This design was run with modified .lib files in place of the original ASAP7 PDK's. Gate delays, capacitances and power were changed (see the excerpt below), so these are not the results of the original ASAP7. The PDK's .lef, .gds and wire RC files are unchanged.

==> src/rtl/parity_stream_unit_if.sv <==
// Word stream bundle for parity_stream_unit: upstream valid/ready and downstream
// registered output, including parity, error flag and frame LRC.
interface parity_stream_unit_if #(
  parameter int unsigned WIDTH = 8
);
  logic             in_valid;
  logic             in_ready;
  logic [WIDTH-1:0] in_data;
  logic             in_par;
  logic             in_last;
  logic             out_valid;
  logic             out_ready;
  logic [WIDTH-1:0] out_data;
  logic             out_par;
  logic             out_err;
  logic             out_last;
  logic [WIDTH-1:0] out_lrc;

  modport master (
    output in_valid, in_data, in_par, in_last, out_ready,
    input  in_ready, out_valid, out_data, out_par, out_err, out_last, out_lrc
  );

  modport slave (
    input  in_valid, in_data, in_par, in_last, out_ready,
    output in_ready, out_valid, out_data, out_par, out_err, out_last, out_lrc
  );
endinterface

==> src/rtl/parity_stream_unit.sv <==
// Streaming parity generator/checker with per-frame column parity (LRC) and
// sticky/saturating error statistics; one registered output stage.
module parity_stream_unit #(
  parameter int unsigned WIDTH = 8,
  parameter int unsigned CNT_W = 8
) (
  input  logic                  clk,
  input  logic                  rst,
  input  logic                  even_odd,
  input  logic                  check_en,
  input  logic                  clr_err,
  parity_stream_unit_if.slave   bus,
  output logic                  err_sticky,
  output logic [CNT_W-1:0]      err_count
);

  logic             accept;
  logic             par_calc;
  logic             mismatch;
  logic [WIDTH-1:0] acc;
  logic [WIDTH-1:0] lrc_next;

  assign bus.in_ready = ~bus.out_valid | bus.out_ready;
  assign accept       = bus.in_valid & bus.in_ready;

  always_comb begin
    par_calc = even_odd ? (^bus.in_data) : (~^bus.in_data);
    mismatch = accept & check_en & (par_calc != bus.in_par);
    lrc_next = acc ^ bus.in_data;
  end

  always_ff @(posedge clk) begin
    if (rst) begin
      bus.out_valid <= 1'b0;
      bus.out_data  <= '0;
      bus.out_par   <= 1'b0;
      bus.out_err   <= 1'b0;
      bus.out_last  <= 1'b0;
      bus.out_lrc   <= '0;
      acc           <= '0;
    end else if (accept) begin
      bus.out_valid <= 1'b1;
      bus.out_data  <= bus.in_data;
      bus.out_last  <= bus.in_last;
      bus.out_par   <= check_en ? bus.in_par : par_calc;
      bus.out_err   <= check_en & (par_calc != bus.in_par);
      bus.out_lrc   <= lrc_next;
      acc           <= bus.in_last ? '0 : lrc_next;
    end else if (bus.out_ready) begin
      bus.out_valid <= 1'b0;
    end
  end

  // A mismatch accepted alongside clr_err survives the clear as a fresh count of 1.
  always_ff @(posedge clk) begin
    if (rst) begin
      err_sticky <= 1'b0;
      err_count  <= '0;
    end else if (clr_err) begin
      err_sticky <= mismatch;
      err_count  <= mismatch ? CNT_W'(1) : '0;
    end else if (mismatch) begin
      err_sticky <= 1'b1;
      if (err_count != '1) err_count <= err_count + CNT_W'(1);
    end
  end

endmodule

==> src/flat_wrapper.sv <==
// flat-port wrapper written by rule: the top's interface ports become plain ports
module parity_stream_unit_flat 
#(
  parameter int unsigned WIDTH = 8,
  parameter int unsigned CNT_W = 8
)
  (clk, rst, even_odd, check_en, clr_err, err_sticky, err_count, bus_in_valid, bus_in_data, bus_in_par, bus_in_last, bus_out_ready, bus_in_ready, bus_out_valid, bus_out_data, bus_out_par, bus_out_err, bus_out_last, bus_out_lrc);
  parity_stream_unit_if #(.WIDTH(WIDTH)) bus_i ();
  input  logic clk;
  input  logic rst;
  input  logic even_odd;
  input  logic check_en;
  input  logic clr_err;
  output logic err_sticky;
  output logic [CNT_W-1:0] err_count;
  input wire logic [$bits(bus_i.in_valid)-1:0] bus_in_valid;
  input wire logic [$bits(bus_i.in_data)-1:0] bus_in_data;
  input wire logic [$bits(bus_i.in_par)-1:0] bus_in_par;
  input wire logic [$bits(bus_i.in_last)-1:0] bus_in_last;
  input wire logic [$bits(bus_i.out_ready)-1:0] bus_out_ready;
  output wire logic [$bits(bus_i.in_ready)-1:0] bus_in_ready;
  output wire logic [$bits(bus_i.out_valid)-1:0] bus_out_valid;
  output wire logic [$bits(bus_i.out_data)-1:0] bus_out_data;
  output wire logic [$bits(bus_i.out_par)-1:0] bus_out_par;
  output wire logic [$bits(bus_i.out_err)-1:0] bus_out_err;
  output wire logic [$bits(bus_i.out_last)-1:0] bus_out_last;
  output wire logic [$bits(bus_i.out_lrc)-1:0] bus_out_lrc;
  assign bus_i.in_valid = bus_in_valid;
  assign bus_i.in_data = bus_in_data;
  assign bus_i.in_par = bus_in_par;
  assign bus_i.in_last = bus_in_last;
  assign bus_i.out_ready = bus_out_ready;
  assign bus_in_ready = bus_i.in_ready;
  assign bus_out_valid = bus_i.out_valid;
  assign bus_out_data = bus_i.out_data;
  assign bus_out_par = bus_i.out_par;
  assign bus_out_err = bus_i.out_err;
  assign bus_out_last = bus_i.out_last;
  assign bus_out_lrc = bus_i.out_lrc;
  parity_stream_unit #(.WIDTH(WIDTH), .CNT_W(CNT_W)) u_core (.clk(clk), .rst(rst), .even_odd(even_odd), .check_en(check_en), .clr_err(clr_err), .bus(bus_i), .err_sticky(err_sticky), .err_count(err_count));
endmodule
==> config.mk <==
export PLATFORM = asap7
export DESIGN_NAME = parity_stream_unit_flat
export DESIGN_NICKNAME = d
export VERILOG_FILES = /design/src/rtl/parity_stream_unit_if.sv /design/src/rtl/parity_stream_unit.sv /design/src/flat_wrapper.sv
export SDC_FILE = /design/constraint.sdc
export NUM_CORES = 1
export LEC_CHECK = 0
export BUFFER_PORTS_ARGS = -buffer_cell BUFx2_ASAP7_75t_R
export CORE_MARGIN = 1
export CORE_UTILIZATION = 55
export CORNER = WC
export CTS_CLUSTER_DIAMETER = 5
export DETAILED_ROUTE_END_ITERATION = 8
export GPL_ROUTABILITY_DRIVEN = 0
export GPL_TIMING_DRIVEN = 0
export MAX_ROUTING_LAYER = M5
export PLACE_DENSITY_LB_ADDON = 0.2
export SLEW_MARGIN = 0
export SYNTH_ARGS = -nofsm -noshare
export SYNTH_HDL_FRONTEND = slang
export SYNTH_SLANG_ARGS = --single-unit
export TNS_END_PERCENT = 100
export WC_NLDM_LIB_FILES = /design/modified/asap7sc7p5t_AO_RVT_SS_nldm_211120.lib /design/modified/asap7sc7p5t_INVBUF_RVT_SS_nldm_220122.lib /design/modified/asap7sc7p5t_OA_RVT_SS_nldm_211120.lib /design/modified/asap7sc7p5t_SIMPLE_RVT_SS_nldm_211120.lib /design/modified/asap7sc7p5t_SEQ_RVT_SS_nldm_220123.lib
==> constraint.sdc <==
# times in ps, capacitances in fF
create_clock -name clk -period 370 [get_ports clk]
set_input_delay 37 -clock clk [delete_from_list [all_inputs] [get_ports clk]]
set_output_delay 37 -clock clk [all_outputs]
set_load 5 [all_outputs]
==> asap7_excerpts/config.mk <==
# Some lines of asap7/config.mk
# A value set with ?= is a default, which the design's own settings replace.
export DONT_USE_CELLS          = *x1p*_ASAP7* *xp*_ASAP7*
export DONT_USE_CELLS          += SDF* ICG*
export IO_PLACER_H             ?= M4
export IO_PLACER_V             ?= M5
export PLACE_DENSITY ?= 0.60
export MIN_ROUTING_LAYER       ?= M2
export MIN_CLK_ROUTING_LAYER   ?= M4
export MAX_ROUTING_LAYER       ?= M7
==> asap7_excerpts/tech.lef <==
# Some lines of asap7/lef/asap7_tech_1x_201209.lef
LAYER M2
  TYPE ROUTING ;
  DIRECTION HORIZONTAL ;
  WIDTH 0.018 ;
  PITCH 0.045 0.036 ;
END M2
LAYER M3
  TYPE ROUTING ;
  DIRECTION VERTICAL ;
  PITCH 0.036 ;
  WIDTH 0.018 ;
END M3
LAYER M4
  TYPE ROUTING ;
  DIRECTION HORIZONTAL ;
  PITCH 0.048 ;
  WIDTH 0.024 ;
END M4
LAYER M5
  TYPE ROUTING ;
  DIRECTION VERTICAL ;
  PITCH 0.048 ;
  WIDTH 0.024 ;
END M5
LAYER M6
  TYPE ROUTING ;
  DIRECTION HORIZONTAL ;
  PITCH 0.064 ;
  WIDTH 0.032 ;
END M6
LAYER M7
  TYPE ROUTING ;
  DIRECTION VERTICAL ;
  PITCH 0.064 ;
  WIDTH 0.032 ;
  TYPE ROUTING ;
  DIRECTION VERTICAL ;
END M7
# Some lines of asap7/lef/asap7sc7p5t_28_R_1x_220121a.lef
SITE asap7sc7p5t
  CLASS CORE ;
  SIZE 0.054 BY 0.270 ;
END asap7sc7p5t
==> asap7_excerpts/setRC.tcl <==
# Some lines of asap7/setRC.tcl
# kohm/um and fF/um, for estimates until the routed wires are extracted.
set_layer_rc -layer M2 -resistance 4.62311E-02 -capacitance 1.84542E-01
set_layer_rc -layer M3 -resistance 3.63251E-02 -capacitance 1.53955E-01
set_layer_rc -layer M4 -resistance 2.03083E-02 -capacitance 1.89434E-01
set_layer_rc -layer M5 -resistance 1.93005E-02 -capacitance 1.71593E-01
set_layer_rc -layer M6 -resistance 1.18619E-02 -capacitance 1.76146E-01
set_layer_rc -layer M7 -resistance 1.25311E-02 -capacitance 1.47030E-01
set_wire_rc -signal -resistance 3.23151E-02 -capacitance 1.73323E-01
set_wire_rc -clock -resistance 5.13971E-02 -capacitance 1.44549E-01
==> asap7_excerpts/modified/cells.lib <==
/* modified .lib (not the original values) */
/* An excerpt, not the whole library; the values are the modified ones that the flow read. Cells:
   for some kinds of gate, the type with the most total area after synthesis of run 1. Some cells of
   the worst setup path after synthesis of run 1 are included. Delay tables are given for some arcs
   of that path, cut to the rows and columns near its slews and loads. The other tables are samples,
   cut to their first index points. Units and nominal conditions, the same in each file, are given
   once. Other cells, attributes and tables are omitted. */
/* /design/modified/asap7sc7p5t_AO_RVT_SS_nldm_211120.lib (modified) */
library (asap7sc7p5t_AO_RVT_SS_nldm_211120) {
  delay_model : table_lookup;
  capacitive_load_unit (1,ff);
  leakage_power_unit : "1pW";
  time_unit : "1ps";
  voltage_unit : "1V";
  nom_voltage : 0.63;
  lu_table_template (delay_template_7x7_x1) {
    variable_1 : input_net_transition;
    variable_2 : total_output_net_capacitance;
  }
  cell (AO21x1_ASAP7_75t_R) {
    area : 0.08748;
    pin (Y) {
      direction : output;
      function : "(A1 * A2) + (B)";
      max_capacitance : 46.08;
      timing () {
        related_pin : "A1";
        timing_sense : positive_unate;
        timing_type : combinational;
        cell_rise (delay_template_7x7_x1) {
          index_1 ("5, 10, 20");
          index_2 ("0.72, 1.44, 2.88");
          values ( \
            "21.3414, 25.8828, 34.2496", \
            "22.4336, 26.9776, 35.3432", \
            "24.5458, 29.0602, 37.4286" \
          );
        }
      }
    }
    pin (A1) {
      direction : input;
      capacitance : 0.39617;
      rise_capacitance : 0.39617;
      fall_capacitance : 0.390436;
    }
    pin (A2) {
      direction : input;
      capacitance : 0.406754;
      rise_capacitance : 0.406571;
      fall_capacitance : 0.406754;
    }
    pin (B) {
      direction : input;
      capacitance : 0.407439;
      rise_capacitance : 0.404513;
      fall_capacitance : 0.407439;
    }
  }
  cell (AO31x2_ASAP7_75t_R) {
    area : 0.23328;
    leakage_power () {
      value : 4611.73;
    }
    pin (Y) {
      direction : output;
      function : "(A1 * A2 * A3) + (B)";
      max_capacitance : 92.16;
    }
    pin (A1) {
      direction : input;
      capacitance : 0.789135;
      rise_capacitance : 0.782497;
      fall_capacitance : 0.789135;
    }
    pin (A2) {
      direction : input;
      capacitance : 0.733202;
      rise_capacitance : 0.733202;
      fall_capacitance : 0.731397;
    }
    pin (A3) {
      direction : input;
      capacitance : 0.726019;
      rise_capacitance : 0.726019;
      fall_capacitance : 0.722458;
    }
    pin (B) {
      direction : input;
      capacitance : 0.661599;
      rise_capacitance : 0.661599;
      fall_capacitance : 0.661276;
    }
  }
}
/* /design/modified/asap7sc7p5t_INVBUF_RVT_SS_nldm_220122.lib (modified) */
library (asap7sc7p5t_INVBUF_RVT_SS_nldm_211120) {
  lu_table_template (delay_template_7x7_x1) {
    variable_1 : input_net_transition;
    variable_2 : total_output_net_capacitance;
  }
  cell (BUFx2_ASAP7_75t_R) {
    area : 0.0729;
    leakage_power () {
      value : 4431.87;
    }
    pin (Y) {
      direction : output;
      function : "A";
      max_capacitance : 92.16;
    }
    pin (A) {
      direction : input;
      capacitance : 0.39507;
      rise_capacitance : 0.39507;
      fall_capacitance : 0.394973;
    }
  }
  cell (BUFx3_ASAP7_75t_R) {
    area : 0.08748;
    pin (Y) {
      direction : output;
      function : "A";
      max_capacitance : 92.16;
      timing () {
        related_pin : "A";
        timing_sense : positive_unate;
        timing_type : combinational;
        cell_rise (delay_template_7x7_x1) {
          index_1 ("10, 20");
          index_2 ("1.44, 2.88, 5.76");
          values ( \
            "15.2001, 17.6434, 22.0011", \
            "17.643, 20.0701, 24.4217" \
          );
        }
      }
    }
    pin (A) {
      direction : input;
      capacitance : 0.458411;
      rise_capacitance : 0.458372;
      fall_capacitance : 0.458411;
    }
  }
  cell (INVx1_ASAP7_75t_R) {
    area : 0.04374;
    leakage_power () {
      value : 1350.67;
    }
    pin (Y) {
      direction : output;
      function : "!A";
      max_capacitance : 46.08;
      timing () {
        related_pin : "A";
        timing_sense : negative_unate;
        timing_type : combinational;
        cell_rise (delay_template_7x7_x1) {
          index_1 ("5, 10, 20");
          index_2 ("0.72, 1.44");
          values ( \
            "9.93603, 14.6233", \
            "11.7055, 16.4251", \
            "15.21, 20.0288" \
          );
        }
      }
    }
    pin (A) {
      direction : input;
      capacitance : 0.4688;
      rise_capacitance : 0.4688;
      fall_capacitance : 0.468271;
    }
  }
}
/* /design/modified/asap7sc7p5t_OA_RVT_SS_nldm_211120.lib (modified) */
library (asap7sc7p5t_OA_RVT_SS_nldm_211120) {
  lu_table_template (delay_template_7x7_x1) {
    variable_1 : input_net_transition;
    variable_2 : total_output_net_capacitance;
  }
  power_lut_template (power_template_7x7_x1) {
    variable_1 : input_transition_time;
    variable_2 : total_output_net_capacitance;
  }
  cell (OA211x2_ASAP7_75t_R) {
    area : 0.11664;
    leakage_power () {
      value : 5050.62;
    }
    pin (Y) {
      direction : output;
      function : "(A1 * B * C) + (A2 * B * C)";
      max_capacitance : 92.16;
      timing () {
        related_pin : "A1";
        timing_sense : positive_unate;
        timing_type : combinational;
        cell_rise (delay_template_7x7_x1) {
          index_1 ("5, 10, 20");
          index_2 ("1.44, 2.88, 5.76");
          values ( \
            "29.8888, 35.0431, 43.6711", \
            "30.9849, 36.1266, 44.765", \
            "33.3243, 38.4811, 47.1044" \
          );
        }
      }
      internal_power () {
        related_pin : "C";
        when : "(!A1 * A2 * B)";
        rise_power (power_template_7x7_x1) {
          index_1 ("5, 10");
          index_2 ("1.44, 2.88");
          values ( \
            "0.113921, 0.116907", \
            "0.113386, 0.11638" \
          );
        }
      }
    }
    pin (A1) {
      direction : input;
      capacitance : 0.49777;
      rise_capacitance : 0.495059;
      fall_capacitance : 0.49777;
    }
    pin (A2) {
      direction : input;
      capacitance : 0.529543;
      rise_capacitance : 0.529543;
      fall_capacitance : 0.529048;
    }
    pin (B) {
      direction : input;
      capacitance : 0.401436;
      rise_capacitance : 0.401436;
      fall_capacitance : 0.395929;
    }
    pin (C) {
      direction : input;
      capacitance : 0.412672;
      rise_capacitance : 0.412672;
      fall_capacitance : 0.405096;
    }
  }
}
/* /design/modified/asap7sc7p5t_SIMPLE_RVT_SS_nldm_211120.lib (modified) */
library (asap7sc7p5t_SIMPLE_RVT_SS_nldm_211120) {
  lu_table_template (delay_template_7x7_x1) {
    variable_1 : input_net_transition;
    variable_2 : total_output_net_capacitance;
  }
  power_lut_template (power_template_7x7_x1) {
    variable_1 : input_transition_time;
    variable_2 : total_output_net_capacitance;
  }
  cell (AND2x2_ASAP7_75t_R) {
    area : 0.08748;
    leakage_power () {
      value : 2755.32;
    }
    pin (Y) {
      direction : output;
      function : "(A * B)";
      max_capacitance : 92.16;
      timing () {
        related_pin : "A";
        timing_sense : positive_unate;
        timing_type : combinational;
        cell_rise (delay_template_7x7_x1) {
          index_1 ("5, 10");
          index_2 ("1.44, 2.88");
          values ( \
            "18.6989, 22.4482", \
            "19.6411, 23.3886" \
          );
        }
      }
    }
    pin (A) {
      direction : input;
      capacitance : 0.510145;
      rise_capacitance : 0.510145;
      fall_capacitance : 0.498356;
    }
    pin (B) {
      direction : input;
      capacitance : 0.559042;
      rise_capacitance : 0.558472;
      fall_capacitance : 0.559042;
    }
  }
  cell (NAND2x1_ASAP7_75t_R) {
    area : 0.08748;
    leakage_power () {
      value : 1305.47;
    }
    pin (Y) {
      direction : output;
      function : "(!A) + (!B)";
      max_capacitance : 46.08;
      timing () {
        related_pin : "A";
        timing_sense : negative_unate;
        timing_type : combinational;
        cell_rise (delay_template_7x7_x1) {
          index_1 ("5, 10, 20");
          index_2 ("0.72, 1.44, 2.88");
          values ( \
            "9.96349, 13.1228, 19.3082", \
            "11.0579, 14.2443, 20.4554", \
            "13.4127, 16.5797, 22.7911" \
          );
        }
      }
    }
    pin (A) {
      direction : input;
      capacitance : 0.702923;
      rise_capacitance : 0.702923;
      fall_capacitance : 0.678239;
    }
    pin (B) {
      direction : input;
      capacitance : 0.702577;
      rise_capacitance : 0.702508;
      fall_capacitance : 0.702577;
    }
  }
  cell (NOR2x1_ASAP7_75t_R) {
    area : 0.08748;
    leakage_power () {
      value : 3056.72;
    }
    pin (Y) {
      direction : output;
      function : "(!A * !B)";
      max_capacitance : 46.08;
    }
    pin (A) {
      direction : input;
      capacitance : 0.930803;
      rise_capacitance : 0.903961;
      fall_capacitance : 0.930803;
    }
    pin (B) {
      direction : input;
      capacitance : 0.946097;
      rise_capacitance : 0.946097;
      fall_capacitance : 0.944392;
    }
  }
  cell (NOR2x2_ASAP7_75t_R) {
    area : 0.1458;
    pin (Y) {
      direction : output;
      function : "(!A * !B)";
      max_capacitance : 92.16;
      timing () {
        related_pin : "B";
        timing_sense : negative_unate;
        timing_type : combinational;
        cell_rise (delay_template_7x7_x1) {
          index_1 ("20, 40, 80");
          index_2 ("1.44, 2.88, 5.76");
          values ( \
            "13.8428, 17.8286, 25.5794", \
            "17.2164, 22.4737, 30.8303", \
            "21.299, 28.3718, 39.5967" \
          );
        }
      }
    }
    pin (A) {
      direction : input;
      capacitance : 1.79203;
      rise_capacitance : 1.74095;
      fall_capacitance : 1.79203;
    }
    pin (B) {
      direction : input;
      capacitance : 1.90795;
      rise_capacitance : 1.90795;
      fall_capacitance : 1.90545;
    }
  }
  cell (OR2x2_ASAP7_75t_R) {
    area : 0.08748;
    leakage_power () {
      value : 4405.92;
    }
    pin (Y) {
      direction : output;
      function : "(A) + (B)";
      max_capacitance : 92.16;
    }
    pin (A) {
      direction : input;
      capacitance : 0.55345;
      rise_capacitance : 0.543632;
      fall_capacitance : 0.55345;
    }
    pin (B) {
      direction : input;
      capacitance : 0.569581;
      rise_capacitance : 0.569581;
      fall_capacitance : 0.568404;
    }
  }
  cell (OR2x6_ASAP7_75t_R) {
    area : 0.17496;
    pin (Y) {
      direction : output;
      function : "(A) + (B)";
      max_capacitance : 184.32;
      timing () {
        related_pin : "A";
        timing_sense : positive_unate;
        timing_type : combinational;
        cell_rise (delay_template_7x7_x1) {
          index_1 ("20, 40");
          index_2 ("2.88, 5.76");
          values ( \
            "27.4876, 31.0192", \
            "33.6641, 37.1745" \
          );
        }
      }
    }
    pin (A) {
      direction : input;
      capacitance : 1.11076;
      rise_capacitance : 1.11076;
      fall_capacitance : 1.10989;
    }
    pin (B) {
      direction : input;
      capacitance : 1.09402;
      rise_capacitance : 1.07621;
      fall_capacitance : 1.09402;
    }
  }
  cell (OR3x1_ASAP7_75t_R) {
    area : 0.08748;
    pin (Y) {
      direction : output;
      function : "(A) + (B) + (C)";
      max_capacitance : 46.08;
      timing () {
        related_pin : "B";
        timing_sense : positive_unate;
        timing_type : combinational;
        cell_fall (delay_template_7x7_x1) {
          index_1 ("20, 40");
          index_2 ("0.72, 1.44, 2.88");
          values ( \
            "38.7765, 43.4685, 51.1426", \
            "42.476, 47.1804, 54.8219" \
          );
        }
      }
    }
    pin (A) {
      direction : input;
      capacitance : 0.642539;
      rise_capacitance : 0.642539;
      fall_capacitance : 0.641674;
    }
    pin (B) {
      direction : input;
      capacitance : 0.597757;
      rise_capacitance : 0.590042;
      fall_capacitance : 0.597757;
    }
    pin (C) {
      direction : input;
      capacitance : 0.598366;
      rise_capacitance : 0.587913;
      fall_capacitance : 0.598366;
    }
  }
  cell (OR5x1_ASAP7_75t_R) {
    area : 0.11664;
    pin (Y) {
      direction : output;
      function : "(A) + (B) + (C) + (D) + (E)";
      max_capacitance : 46.08;
      timing () {
        related_pin : "E";
        timing_sense : positive_unate;
        timing_type : combinational;
        cell_fall (delay_template_7x7_x1) {
          index_1 ("20, 40, 80");
          index_2 ("2.88, 5.76");
          values ( \
            "78.1753, 93.5357", \
            "80.8181, 96.1596", \
            "85.1556, 100.526" \
          );
        }
      }
    }
    pin (A) {
      direction : input;
      capacitance : 0.565178;
      rise_capacitance : 0.565178;
      fall_capacitance : 0.562742;
    }
    pin (B) {
      direction : input;
      capacitance : 0.508645;
      rise_capacitance : 0.501349;
      fall_capacitance : 0.508645;
    }
    pin (C) {
      direction : input;
      capacitance : 0.506837;
      rise_capacitance : 0.497339;
      fall_capacitance : 0.506837;
    }
    pin (D) {
      direction : input;
      capacitance : 0.508335;
      rise_capacitance : 0.497147;
      fall_capacitance : 0.508335;
    }
    pin (E) {
      direction : input;
      capacitance : 0.551854;
      rise_capacitance : 0.539509;
      fall_capacitance : 0.551854;
    }
  }
  cell (XOR2x2_ASAP7_75t_R) {
    area : 0.16038;
    leakage_power () {
      value : 4278.99;
    }
    pin (Y) {
      direction : output;
      function : "(A * !B) + (!A * B)";
      max_capacitance : 92.16;
      timing () {
        related_pin : "A";
        timing_sense : positive_unate;
        timing_type : combinational;
        when : "!B";
        cell_rise (delay_template_7x7_x1) {
          index_1 ("5, 10");
          index_2 ("1.44, 2.88, 5.76");
          values ( \
            "22.0297, 26.1015, 33.1173", \
            "23.0011, 27.0642, 34.075" \
          );
        }
      }
      internal_power () {
        related_pin : "B";
        when : "!A";
        rise_power (power_template_7x7_x1) {
          index_1 ("5, 10");
          index_2 ("1.44, 2.88");
          values ( \
            "0.172191, 0.177458", \
            "0.171134, 0.176188" \
          );
        }
      }
    }
    pin (A) {
      direction : input;
      capacitance : 0.915035;
      rise_capacitance : 0.846188;
      fall_capacitance : 0.915035;
    }
    pin (B) {
      direction : input;
      capacitance : 0.973248;
      rise_capacitance : 0.973248;
      fall_capacitance : 0.964604;
    }
  }
}
/* /design/modified/asap7sc7p5t_SEQ_RVT_SS_nldm_220123.lib (modified) */
library (asap7sc7p5t_SEQ_RVT_SS_nldm_220123) {
  lu_table_template (delay_template_7x7) {
    variable_1 : input_net_transition;
    variable_2 : total_output_net_capacitance;
  }
  power_lut_template (passive_power_template_7x1) {
    variable_1 : input_transition_time;
  }
  cell (DFFHQNx1_ASAP7_75t_R) {
    area : 0.2916;
    leakage_power () {
      value : 5981.66;
    }
    pin (QN) {
      direction : output;
      function : "IQN";
      max_capacitance : 46.08;
      timing () {
        related_pin : "CLK";
        timing_sense : non_unate;
        timing_type : rising_edge;
        cell_fall (delay_template_7x7) {
          index_1 ("5, 10, 20");
          index_2 ("1.44, 2.88");
          values ( \
            "47.8959, 56.0042", \
            "49.0173, 57.1337", \
            "51.2609, 59.3714" \
          );
        }
      }
    }
    pin (CLK) {
      direction : input;
      capacitance : 0.500235;
      rise_capacitance : 0.500155;
      fall_capacitance : 0.500235;
      internal_power () {
        when : "(!D * !QN)";
        fall_power (passive_power_template_7x1) {
          index_1 ("5, 10");
          values ( \
            "0.32945, 0.327915" \
          );
        }
      }
    }
    pin (D) {
      direction : input;
      capacitance : 0.587693;
      rise_capacitance : 0.587693;
      fall_capacitance : 0.580896;
    }
    ff (IQN,IQNN) {
      clocked_on : "CLK";
      next_state : "!D";
    }
  }
}
(results with the modified .lib)
; ---- The excerpt's cells in the synthesized netlist of run 1
[synth_cell_usage]
columns = cell, n, area_um2
row1 = DFFHQNx1, 37, 10.789
row2 = OA211x2, 20, 2.333
row3 = XOR2x2, 10, 1.604
row4 = NAND2x1, 18, 1.575
row5 = INVx1, 33, 1.443
row6 = AND2x2, 13, 1.137
row7 = BUFx2, 14, 1.021
row8 = OR2x2, 10, 0.875
row9 = AO31x2, 3, 0.700
row10 = BUFx3, 6, 0.525
row11 = NOR2x1, 6, 0.525
row12 = NOR2x2, 2, 0.292
row13 = OR3x1, 3, 0.262
row14 = OR5x1, 2, 0.233
row15 = AO21x1, 2, 0.175
row16 = OR2x6, 1, 0.175
row17 = other types (11), 43, 5.453
row18 = total, 223, 29.116

; ---- Slew, load and delay along the worst setup path after synthesis of run 1
; No wires, ideal clock.
[synth_path_start]
kind = register -> register
launch_clock_arrival_ps = 0.0
[synth_path_arcs]
columns = cell, arc, edge_in_out, input_transition_ps, fanout, load_fF, arc_delay_ps
row1 = DFFHQNx1, CLK -> QN, rise -> fall, 0.0, 4, 2.49, 52.7
row2 = OR3x1, B -> Y, fall -> fall, 31.6, 4, 2.21, 49.7
row3 = OR5x1, E -> Y, fall -> fall, 28.5, 3, 3.12, 80.6
row4 = NOR2x2, B -> Y, fall -> rise, 43.5, 4, 4.34, 27.3
row5 = OR2x6, A -> Y, rise -> rise, 36.6, 4, 2.34, 32.0
row6 = OR3x2, C -> Y, rise -> rise, 12.9, 2, 0.98, 20.8
row7 = AO21x1, A1 -> Y, rise -> rise, 11.7, 1, 0.46, 21.1
row8 = BUFx3, A -> Y, rise -> rise, 12.0, 1, 0.59, 14.2
[synth_capture]
arrival_ps = 298.4
t_required_ps = 353.6
path_slack_ps = 55.2

(results with the modified .lib)
==> results of run 1 <==
[per-stage QoR]
stage                     worst slack, ps  instances  instance area, um2  util, %  hold slack, ps
after global routing                 35.0        319                33.8     66.6            1.48
final                                40.6        319                33.8     66.6            3.38
after global placement               41.8        311                33.3     65.5            57.5
after CTS                            41.6        319                33.8     66.6            1.46
after floorplan                      55.2        223                29.1        -            33.2
after detailed placement             41.2        311                33.3     65.5            57.7
[per-layer routing]
layer | vias up | wire [um]
M1 | 798 | -
M2 | 1001 | 222
M3 | 98 | 231
M4 | 30 | 30
M5 | 0 | 19
M6 | 0 | 0
M7 | - | 0
[logic make-up (layout without fill, tap and decap cells)]
logic type | count (synthesis) | count (layout) | synth area share, %
simple gates | 65 | 65 | 20.8
buf+inv | 54 | 98 | 10.8
compound gates | 48 | 48 | 20.6
flops | 37 | 37 | 37.1
xor+xnor | 19 | 19 | 10.8
[registers in the layout (all words and copies together), names as in the netlist]
signal / count
u_core.bus.out_valid: 1
u_core.bus.out_err: 1
u_core.acc: 8
u_core.bus.out_data: 8
u_core.err_sticky: 1
u_core.bus.out_lrc: 8
u_core.err_count: 8
u_core.bus.out_par: 1
u_core.bus.out_last: 1
[power breakdown]
group / internal, W / switching, W / total, W
clock network: 0.0000154 / 0.0000322 / 0.0000476
registers: 0.0000732 / 0.00000223 / 0.0000756
logic: 0.0000289 / 0.0000356 / 0.0000650
total: 0.000117 / 0.0000700 / 0.000188
[how the worst max path moves through the flow]
stage / to / from / cells past startpoint / slack [ps]
CTS: u_core.err_count[3] / u_core.err_count[3] / 7 / 42
floorplan: u_core.err_count[3] / u_core.err_count[3] / 7 / 55
detailed placement: u_core.err_count[3] / u_core.err_count[2] / 7 / 41
global route: u_core.err_count[3] / u_core.err_count[3] / 7 / 35
finish: u_core.err_count[3] / u_core.err_count[3] / 7 / 41
global placement: u_core.err_count[3] / u_core.err_count[2] / 7 / 42
[final cells by class]
| class | count | area, um2 |
|---|---|---|
| buffer | 21 | 1.69 |
| clock buffer | 5 | 0.365 |
| clock inverter | 3 | 0.190 |
| fill | 282 | 17.0 |
| inverter | 33 | 1.44 |
| multi-input combinational | 132 | 15.2 |
| sequential | 37 | 10.8 |
| tap | 52 | 1.52 |
| timing repair buffer | 36 | 2.62 |
[Yosys cell counts, drive strengths merged, types with 3 or more instances]
master	instances	share of area, %
AND2	13	3.9
AO31	3	2.4
AND3	4	1.2
OA211	20	8.0
BUF	21	5.8
XNOR2	9	5.3
OR4	3	1.1
DFFHQN	37	37
NOR2	8	2.8
OR3	4	1.3
OR2	11	3.6
OAI22	8	4.0
INV	33	5.0
NAND2	18	5.4
OA21	13	4.6
XOR2	10	5.5
==> results.tsv, run 1 <==
stage	metric	value	unit
status	outcome	finished clean	
finish	fraction of layout cells with a size suffix above 1	52.4	%
global_routing	GRT M2 Usage	17.9	%
clock_tree	worst-case clock buffer depth	2	
die	effective utilization at floorplan	57.3	%
clock_tree	worst skew pair latency	48	ps
global_routing	M3 Usage GRT	14.0	%
hold_path	hold_sp	rst	
global_routing	largest net degree at the start of global routing	12	
critical_path	Reg2Reg Setup Slack	41	ps
place	number of port buffers	36	
finish	most frequent cells in the layout	BUFx2 (55), DFFHQNx1 (37), INVx1 (34)	
route	DRT antenna net count	0	
timing	Slew headroom	79.3	%
critical_path	RR Endpoint	u_core.err_count[3]	
critical_path	Critical Path Slowest Stage Cell	OR5x1	
route	detailed-route wire length	503	um
logic_synthesis	gate count of the mapped netlist	223	
power_and_ir_drop	VDD IR max	1.39	mV
global_routing	grt M4 use	2.27	%
finish	Antenna diodes	0	
route	post-route DRC violation count	0	
global_routing	first-pass GRT wire length	837	um
clock_tree	clock-pin slew on the worst setup and hold paths	36	ps
hold_path	Tightest Hold Check Type	input pin to flip-flop	
clock_tree	CTS tree	built	
job	max cap viols	0	
clock_tree	post-cts resize count	0	
route	router iterations before antenna repair	2	
die	Die Y	9.28	um
timing	Final Max Slew Viols	0	
hold_path	Hold Crit Depth	2	
route	Wirelength per Cell	1.58	um
critical_path	Critical Path AT	371	ps
critical_path	WP buf/inv	1	
timing	Worst Tran Pin Value	66.4	ps
route	Vias	1927	
timing	RSZ-0062 raised after global routing	false	
critical_path	Setup CP Type	flip-flop to flip-flop	
logic_synthesis	post-synthesis sequential area ratio	37.1	%
place	DP Wirelength	382	um
clock_tree	Clock Sink Count	37	
finish	nets	283	
global_routing	vias in the first global route	1912	
clock_tree	CTS Buf Count	5	
logic_synthesis	asr flop ratio synth	0	%
die	die area	86.0	um2
power_and_ir_drop	total power	0.000188	W
logic_synthesis	Synth Cell Area	29.1	um2
critical_path	CP endpoint kind	flip-flop	
power_and_ir_drop	power per standard cell area	5570	mW/mm2
finish	most common cell after layout, fill and taps aside	BUFx2	
critical_path	worst endpoint required time	411	ps
logic_synthesis	Syn Area/Cell	0.131	um2
die	Die W	9.28	um
global_routing	routing layer with the top usage in global route	M2	
critical_path	CP top delay family	simple AND/OR/NAND/NOR gates	
critical_path	CP Launch Type	flip-flop	
die	Ports	47	
route	via/cell ratio	6.04	
timing	Setup Skew	4.80	ps
die	Rows	26	
critical_path	FF-to-FF Start	u_core.err_count[3]	
critical_path	CP max FO	4	
clock_tree	Setup Buffers After CTS	0	
logic_synthesis	flops & latches, synth	37	
hold_path	Min-Delay Endpoint	u_core.bus.out_valid	
logic_synthesis	Net Count, Synth	240	
timing	Hold Vio Cnt, Final	0	
global_routing	grt ovf	0	
critical_path	R2R depth	7	
logic_synthesis	Synth warnings	1	
logic_synthesis	Netlist cell types	27	
die	core region area	50.8	um2
timing	Fmax	3040	MHz
clock_tree	Hold Buf Count CTS	0	
route	initial DRC count	40	
critical_path	CP Cell Sequence	OR3x1 > OR5x1 > NOR2x2 > OR2x6 > OR3x2 > AO21x1 > BUFx3	
critical_path	CP peak stage delay	82	ps
timing	Final min period	329	ps
timing	Setup Viol. Count Final	0	
clock_tree	clock root buffer	BUFx2	
timing	Period Utilization, post-route	89.0	%
clock_tree	H-Tree Level Count	2	
power_and_ir_drop	Pleak	800	nW
global_routing	GRT Total Usage	9.82	%
finish	synth-to-layout area growth	16.1	%
timing	setup TNS	0	ps
logic_synthesis	ys flop type	DFFHQNx1	
(Power assumes the default switching activity.)
==> run 2, diff against run 1 <==
--- a/config.mk
+++ b/config.mk
@@ -15,6 +15,7 @@
 export GPL_TIMING_DRIVEN = 0
 export MAX_ROUTING_LAYER = M5
 export PLACE_DENSITY_LB_ADDON = 0.2
+export REMOVE_ABC_BUFFERS = 1
 export SLEW_MARGIN = 0
 export SYNTH_ARGS = -nofsm -noshare
 export SYNTH_HDL_FRONTEND = slang
(results with the modified .lib)
==> results.tsv, run 2 (synthesis results as in run 1) <==
stage	metric	value	unit
power_and_ir_drop	VDD IR max	1.59	mV
job	max cap viols	0	
global_routing	grt ovf	0	
finish	sequential cell area	10.8	um2
clock_tree	post-cts resize count	0	
hold_path	Tightest Hold Check Type	input pin to flip-flop	
critical_path	CP Launch Type	flip-flop	
finish	most common cell after layout, fill and taps aside	BUFx2	
clock_tree	clock root buffer	BUFx2	
global_routing	largest net degree at the start of global routing	36	
die	Ports	47	
finish	synth-to-layout area growth	13.1	%
clock_tree	Setup Buffers After CTS	0	
timing	RSZ-0062 raised after global routing	false	
route	detailed-route wire length	469	um
timing	Worst Tran Pin Value	275	ps
route	post-route DRC violation count	0	
finish	fin util	64.8	%
timing	setup TNS	0	ps
critical_path	R2R depth	6	
finish	fillers	299	
finish	nets	273	
die	Die W	9.28	um
clock_tree	clock-pin slew on the worst setup and hold paths	35	ps
die	Rows	26	
timing	Final min period	318	ps
route	Wirelength per Cell	1.52	um
timing	Slew headroom	14.0	%
global_routing	first-pass GRT wire length	794	um
die	core region area	50.8	um2
clock_tree	worst skew pair latency	49	ps
status	outcome	finished clean	
hold_path	hold_sp	clr_err	
critical_path	CP max FO	4	
finish	fraction of layout cells with a size suffix above 1	50.6	%
timing	Hold Vio Cnt, Final	0	
critical_path	Reg2Reg Setup Slack	52	ps
clock_tree	H-Tree Level Count	2	
hold_path	Hold Crit Depth	2	
die	Die Y	9.28	um
finish	Multi-input gate area	15.2	um2
timing	Final Max Slew Viols	0	
global_routing	GRT Total Usage	9.12	%
critical_path	Setup CP Type	flip-flop to flip-flop	
place	DP Wirelength	339	um
power_and_ir_drop	power per standard cell area	5630	mW/mm2
clock_tree	CTS tree	built	
timing	Fmax	3140	MHz
finish	most frequent cells in the layout	BUFx2 (52), DFFHQNx1 (37), INVx1 (34)	
place	number of port buffers	46	
timing	Setup Skew	5.20	ps
die	die area	86.0	um2
critical_path	RR Endpoint	u_core.err_count[2]	
route	router iterations before antenna repair	3	
route	Vias	1893	
critical_path	Critical Path AT	357	ps
timing	Setup Viol. Count Final	0	
route	initial DRC count	58	
critical_path	FF-to-FF Start	u_core.err_count[3]	
finish	Antenna diodes	0	
timing	Period Utilization, post-route	86.0	%
route	via/cell ratio	6.13	
clock_tree	Clock Sink Count	37	
critical_path	worst endpoint required time	409	ps
global_routing	vias in the first global route	1846	
critical_path	CP endpoint kind	flip-flop	
clock_tree	worst-case clock buffer depth	2	
route	DRT antenna net count	0	
power_and_ir_drop	Pleak	759	nW
die	effective utilization at floorplan	57.3	%
hold_path	Min-Delay Endpoint	u_core.err_count[7]	
clock_tree	CTS Buf Count	5	
==> run 2: cell types whose count changed in the layout (fill, tap and decap cells not counted), sizes merged <==
cell  before  now
BUF       62   52
==> run 2: cell type report <==
cell class	instances	area share (%)
clock inverters	3	0.576
inverters	33	4.38
well taps	52	4.61
repair buffers	47	10.4
flip-flops and latches	37	32.8
multi-input cells	132	46.1
clock buffers	5	1.11
==> run 2: critical path, cell delays in order, from the launching register on <==
cell and delay, ps:
DFFHQNx1 63, OR3x1 53, OR5x1 83, NOR2x2 29
OR2x6 34, OR3x2 22, AND3x1 23
==> run 2: report_power, final <==
group | total [W] | internal (W) | switching (W)
Sequential | 0.0000761 | 0.0000732 | 0.00000278
Clock | 0.0000474 | 0.0000154 | 0.0000320
Combinational | 0.0000618 | 0.0000271 | 0.0000342
Total | 0.000185 | 0.000116 | 0.0000690
==> run 2: layer usage <==
metal	global-route usage [%]	wire length, um	up-vias
M4	2.64	26	32
M2	15.8	194	1004
M7	-	0	-
M5	2.96	25	0
M6	-	0	0
M3	13.0	223	77
M1	-	-	780
==> run 2: repair_timing <==
action                                  CTS  global route
endpoints found under the setup margin    0             0
hold buffers                              0             1
endpoints found under the hold margin     0             1
==> run 2: how the worst max path moves through the flow <==
| stage | from | endpoint | depth (start not counted) |
|---|---|---|---|
| 2_1_floorplan | u_core.bus.out_valid | u_core.err_count[3] | 6 |
| 3_3_place_gp | u_core.err_count[2] | u_core.err_count[2] | 6 |
| 3_5_place_dp | u_core.err_count[3] | u_core.err_count[2] | 6 |
| 4_1_cts | u_core.bus.out_valid | u_core.err_count[3] | 6 |
| 5_1_grt | u_core.err_count[3] | u_core.err_count[2] | 6 |
| 6_report | u_core.err_count[3] | u_core.err_count[2] | 6 |
==> run 2: stage by stage <==
stage	instance area, um2	std cells	total power, W	hold slack [ps]	setup slack, ps
floorplan	27.4	202	0.000125	33.2	58.8
global placement	32.3	300	0.000140	55.2	52.9
detailed placement	32.3	300	0.000141	55.8	53.1
CTS	32.8	308	0.000187	0.0670	53.8
global route	32.9	309	0.000192	1.97	43.6
finish	32.9	309	0.000185	6.19	51.7
==> run 3, diff against run 2 <==
==> constraint.sdc (replaced) <==
# times in ps, capacitances in fF
create_clock -name clk -period 340 [get_ports clk]
set_input_delay 51 -clock clk [delete_from_list [all_inputs] [get_ports clk]]
set_output_delay 51 -clock clk [all_outputs]
set_load 5 [all_outputs]
(results with the modified .lib)
==> results.tsv, run 3 (synthesis results as in run 1) <==
stage	metric	value	unit
status	outcome	finished clean	
finish	fraction of layout cells with a size suffix above 1	50.4	%
die	die area	86.0	um2
finish	most frequent cells in the layout	BUFx2 (51), DFFHQNx1 (37), INVx1 (34)	
timing	fin worst setup slack	21.2	ps
finish	nets	272	
route	Vias	1885	
route	post-route DRC violation count	0	
route	router iterations before antenna repair	3	
timing	setup TNS	0	ps
global_routing	largest net degree at the start of global routing	36	
place	pre-CTS WS	14.6	ps
power_and_ir_drop	power per standard cell area	6130	mW/mm2
place	number of port buffers	46	
route	detailed-route wire length	468	um
route	initial DRC count	38	
clock_tree	worst skew pair latency	49	ps
hold_path	Tightest Hold Check Type	input pin to flip-flop	
finish	synth-to-layout area growth	12.8	%
route	DRT antenna net count	0	
die	Die W	9.28	um
critical_path	FF-to-FF Start	u_core.err_count[3]	
die	Rows	26	
critical_path	Setup CP Type	flip-flop to flip-flop	
critical_path	CP Launch Type	flip-flop	
die	Die Y	9.28	um
clock_tree	CTS tree	built	
die	Ports	47	
finish	Antenna diodes	0	
hold_path	Hold Crit Depth	2	
place	DP Wirelength	339	um
timing	Slew headroom	14.1	%
power_and_ir_drop	VDD IR max	1.69	mV
power_and_ir_drop	total power	0.000201	W
global_routing	vias in the first global route	1846	
timing	Final min period	319	ps
critical_path	worst endpoint required time	379	ps
timing	Setup Skew	5.35	ps
critical_path	CP endpoint kind	flip-flop	
critical_path	R2R depth	6	
timing	Final Max Slew Viols	0	
timing	Period Utilization, post-route	93.8	%
global_routing	grt ovf	0	
clock_tree	post-cts resize count	0	
clock_tree	Clock Sink Count	37	
global_routing	first-pass GRT wire length	794	um
die	core region area	50.8	um2
clock_tree	clock root buffer	BUFx2	
clock_tree	clock-pin slew on the worst setup and hold paths	35	ps
clock_tree	Hold Buf Count CTS	0	
route	via/cell ratio	6.12	
critical_path	CP max FO	4	
critical_path	Critical Path AT	357	ps
global_routing	GRT Total Usage	9.12	%
clock_tree	worst-case clock buffer depth	2	
timing	Hold Vio Cnt, Final	0	
timing	Hold WS	15.6	ps
timing	RSZ-0062 raised after global routing	false	
die	effective utilization at floorplan	57.3	%
hold_path	hold_sp	rst	
timing	Fmax	3140	MHz
timing	Worst Tran Pin Value	275	ps
clock_tree	Setup Buffers After CTS	0	
critical_path	Setup crit start	u_core.err_count[3]	
route	Wirelength per Cell	1.52	um
power_and_ir_drop	Pleak	756	nW
finish	most common cell after layout, fill and taps aside	BUFx2	
timing	Setup Viol. Count Final	0	
clock_tree	H-Tree Level Count	2	
clock_tree	CTS Buf Count	5	
job	max cap viols	0	
==> run 3: routing by layer <==
metal,vias up,part of all wire (%),GRT usage (%),wire [um]
M1,778,-,-,-
M2,1000,41,15.8,193
M3,75,48,13.0,223
M4,32,5.3,2.64,25
M5,0,5.3,2.96,25
M6,0,0,-,0
M7,-,0,-,0
==> run 3: cell type report <==
type | count | area [um2]
Clock buffer | 5 | 0.365
Inverter | 33 | 1.44
Fill cell | 297 | 17.9
Clock inverter | 3 | 0.190
Multi-Input combinational cell | 132 | 15.2
Tap cell | 52 | 1.52
Sequential cell | 37 | 10.8
Timing Repair Buffer | 46 | 3.35
==> run 3: worst paths after layout <==
| kind | to | slack, ps |
|---|---|---|
| worst min register to register | u_core.err_count[7] | 67 |
| worst max-delay path | u_core.err_count[2] | 21 |
| worst min-delay path | u_core.bus.out_valid | 16 |
| worst max register to register | u_core.err_count[2] | 21 |
==> run 3: critical path, stage by stage, from the launching register on <==
cell and delay, ps:
DFFHQNx1 63, OR3x1 53, OR5x1 83, NOR2x2 29, OR2x6 34, OR3x2 22, AND3x1 23
==> run 3: through the flow <==
step / instances / area [um2] / util [%]
floorplan: 202 / 27.4 / -
global placement: 300 / 32.3 / 63.6
detailed placement: 300 / 32.3 / 63.6
CTS: 308 / 32.8 / 64.7
global route: 308 / 32.8 / 64.7
finish: 308 / 32.8 / 64.7
==> run 3: power by group <==
group          leakage (nW)  internal [W]  switching (W)
clock                  15.8     0.0000167      0.0000348
sequential              190     0.0000796     0.00000302
combinational           550     0.0000293      0.0000372
total                   756      0.000126      0.0000750
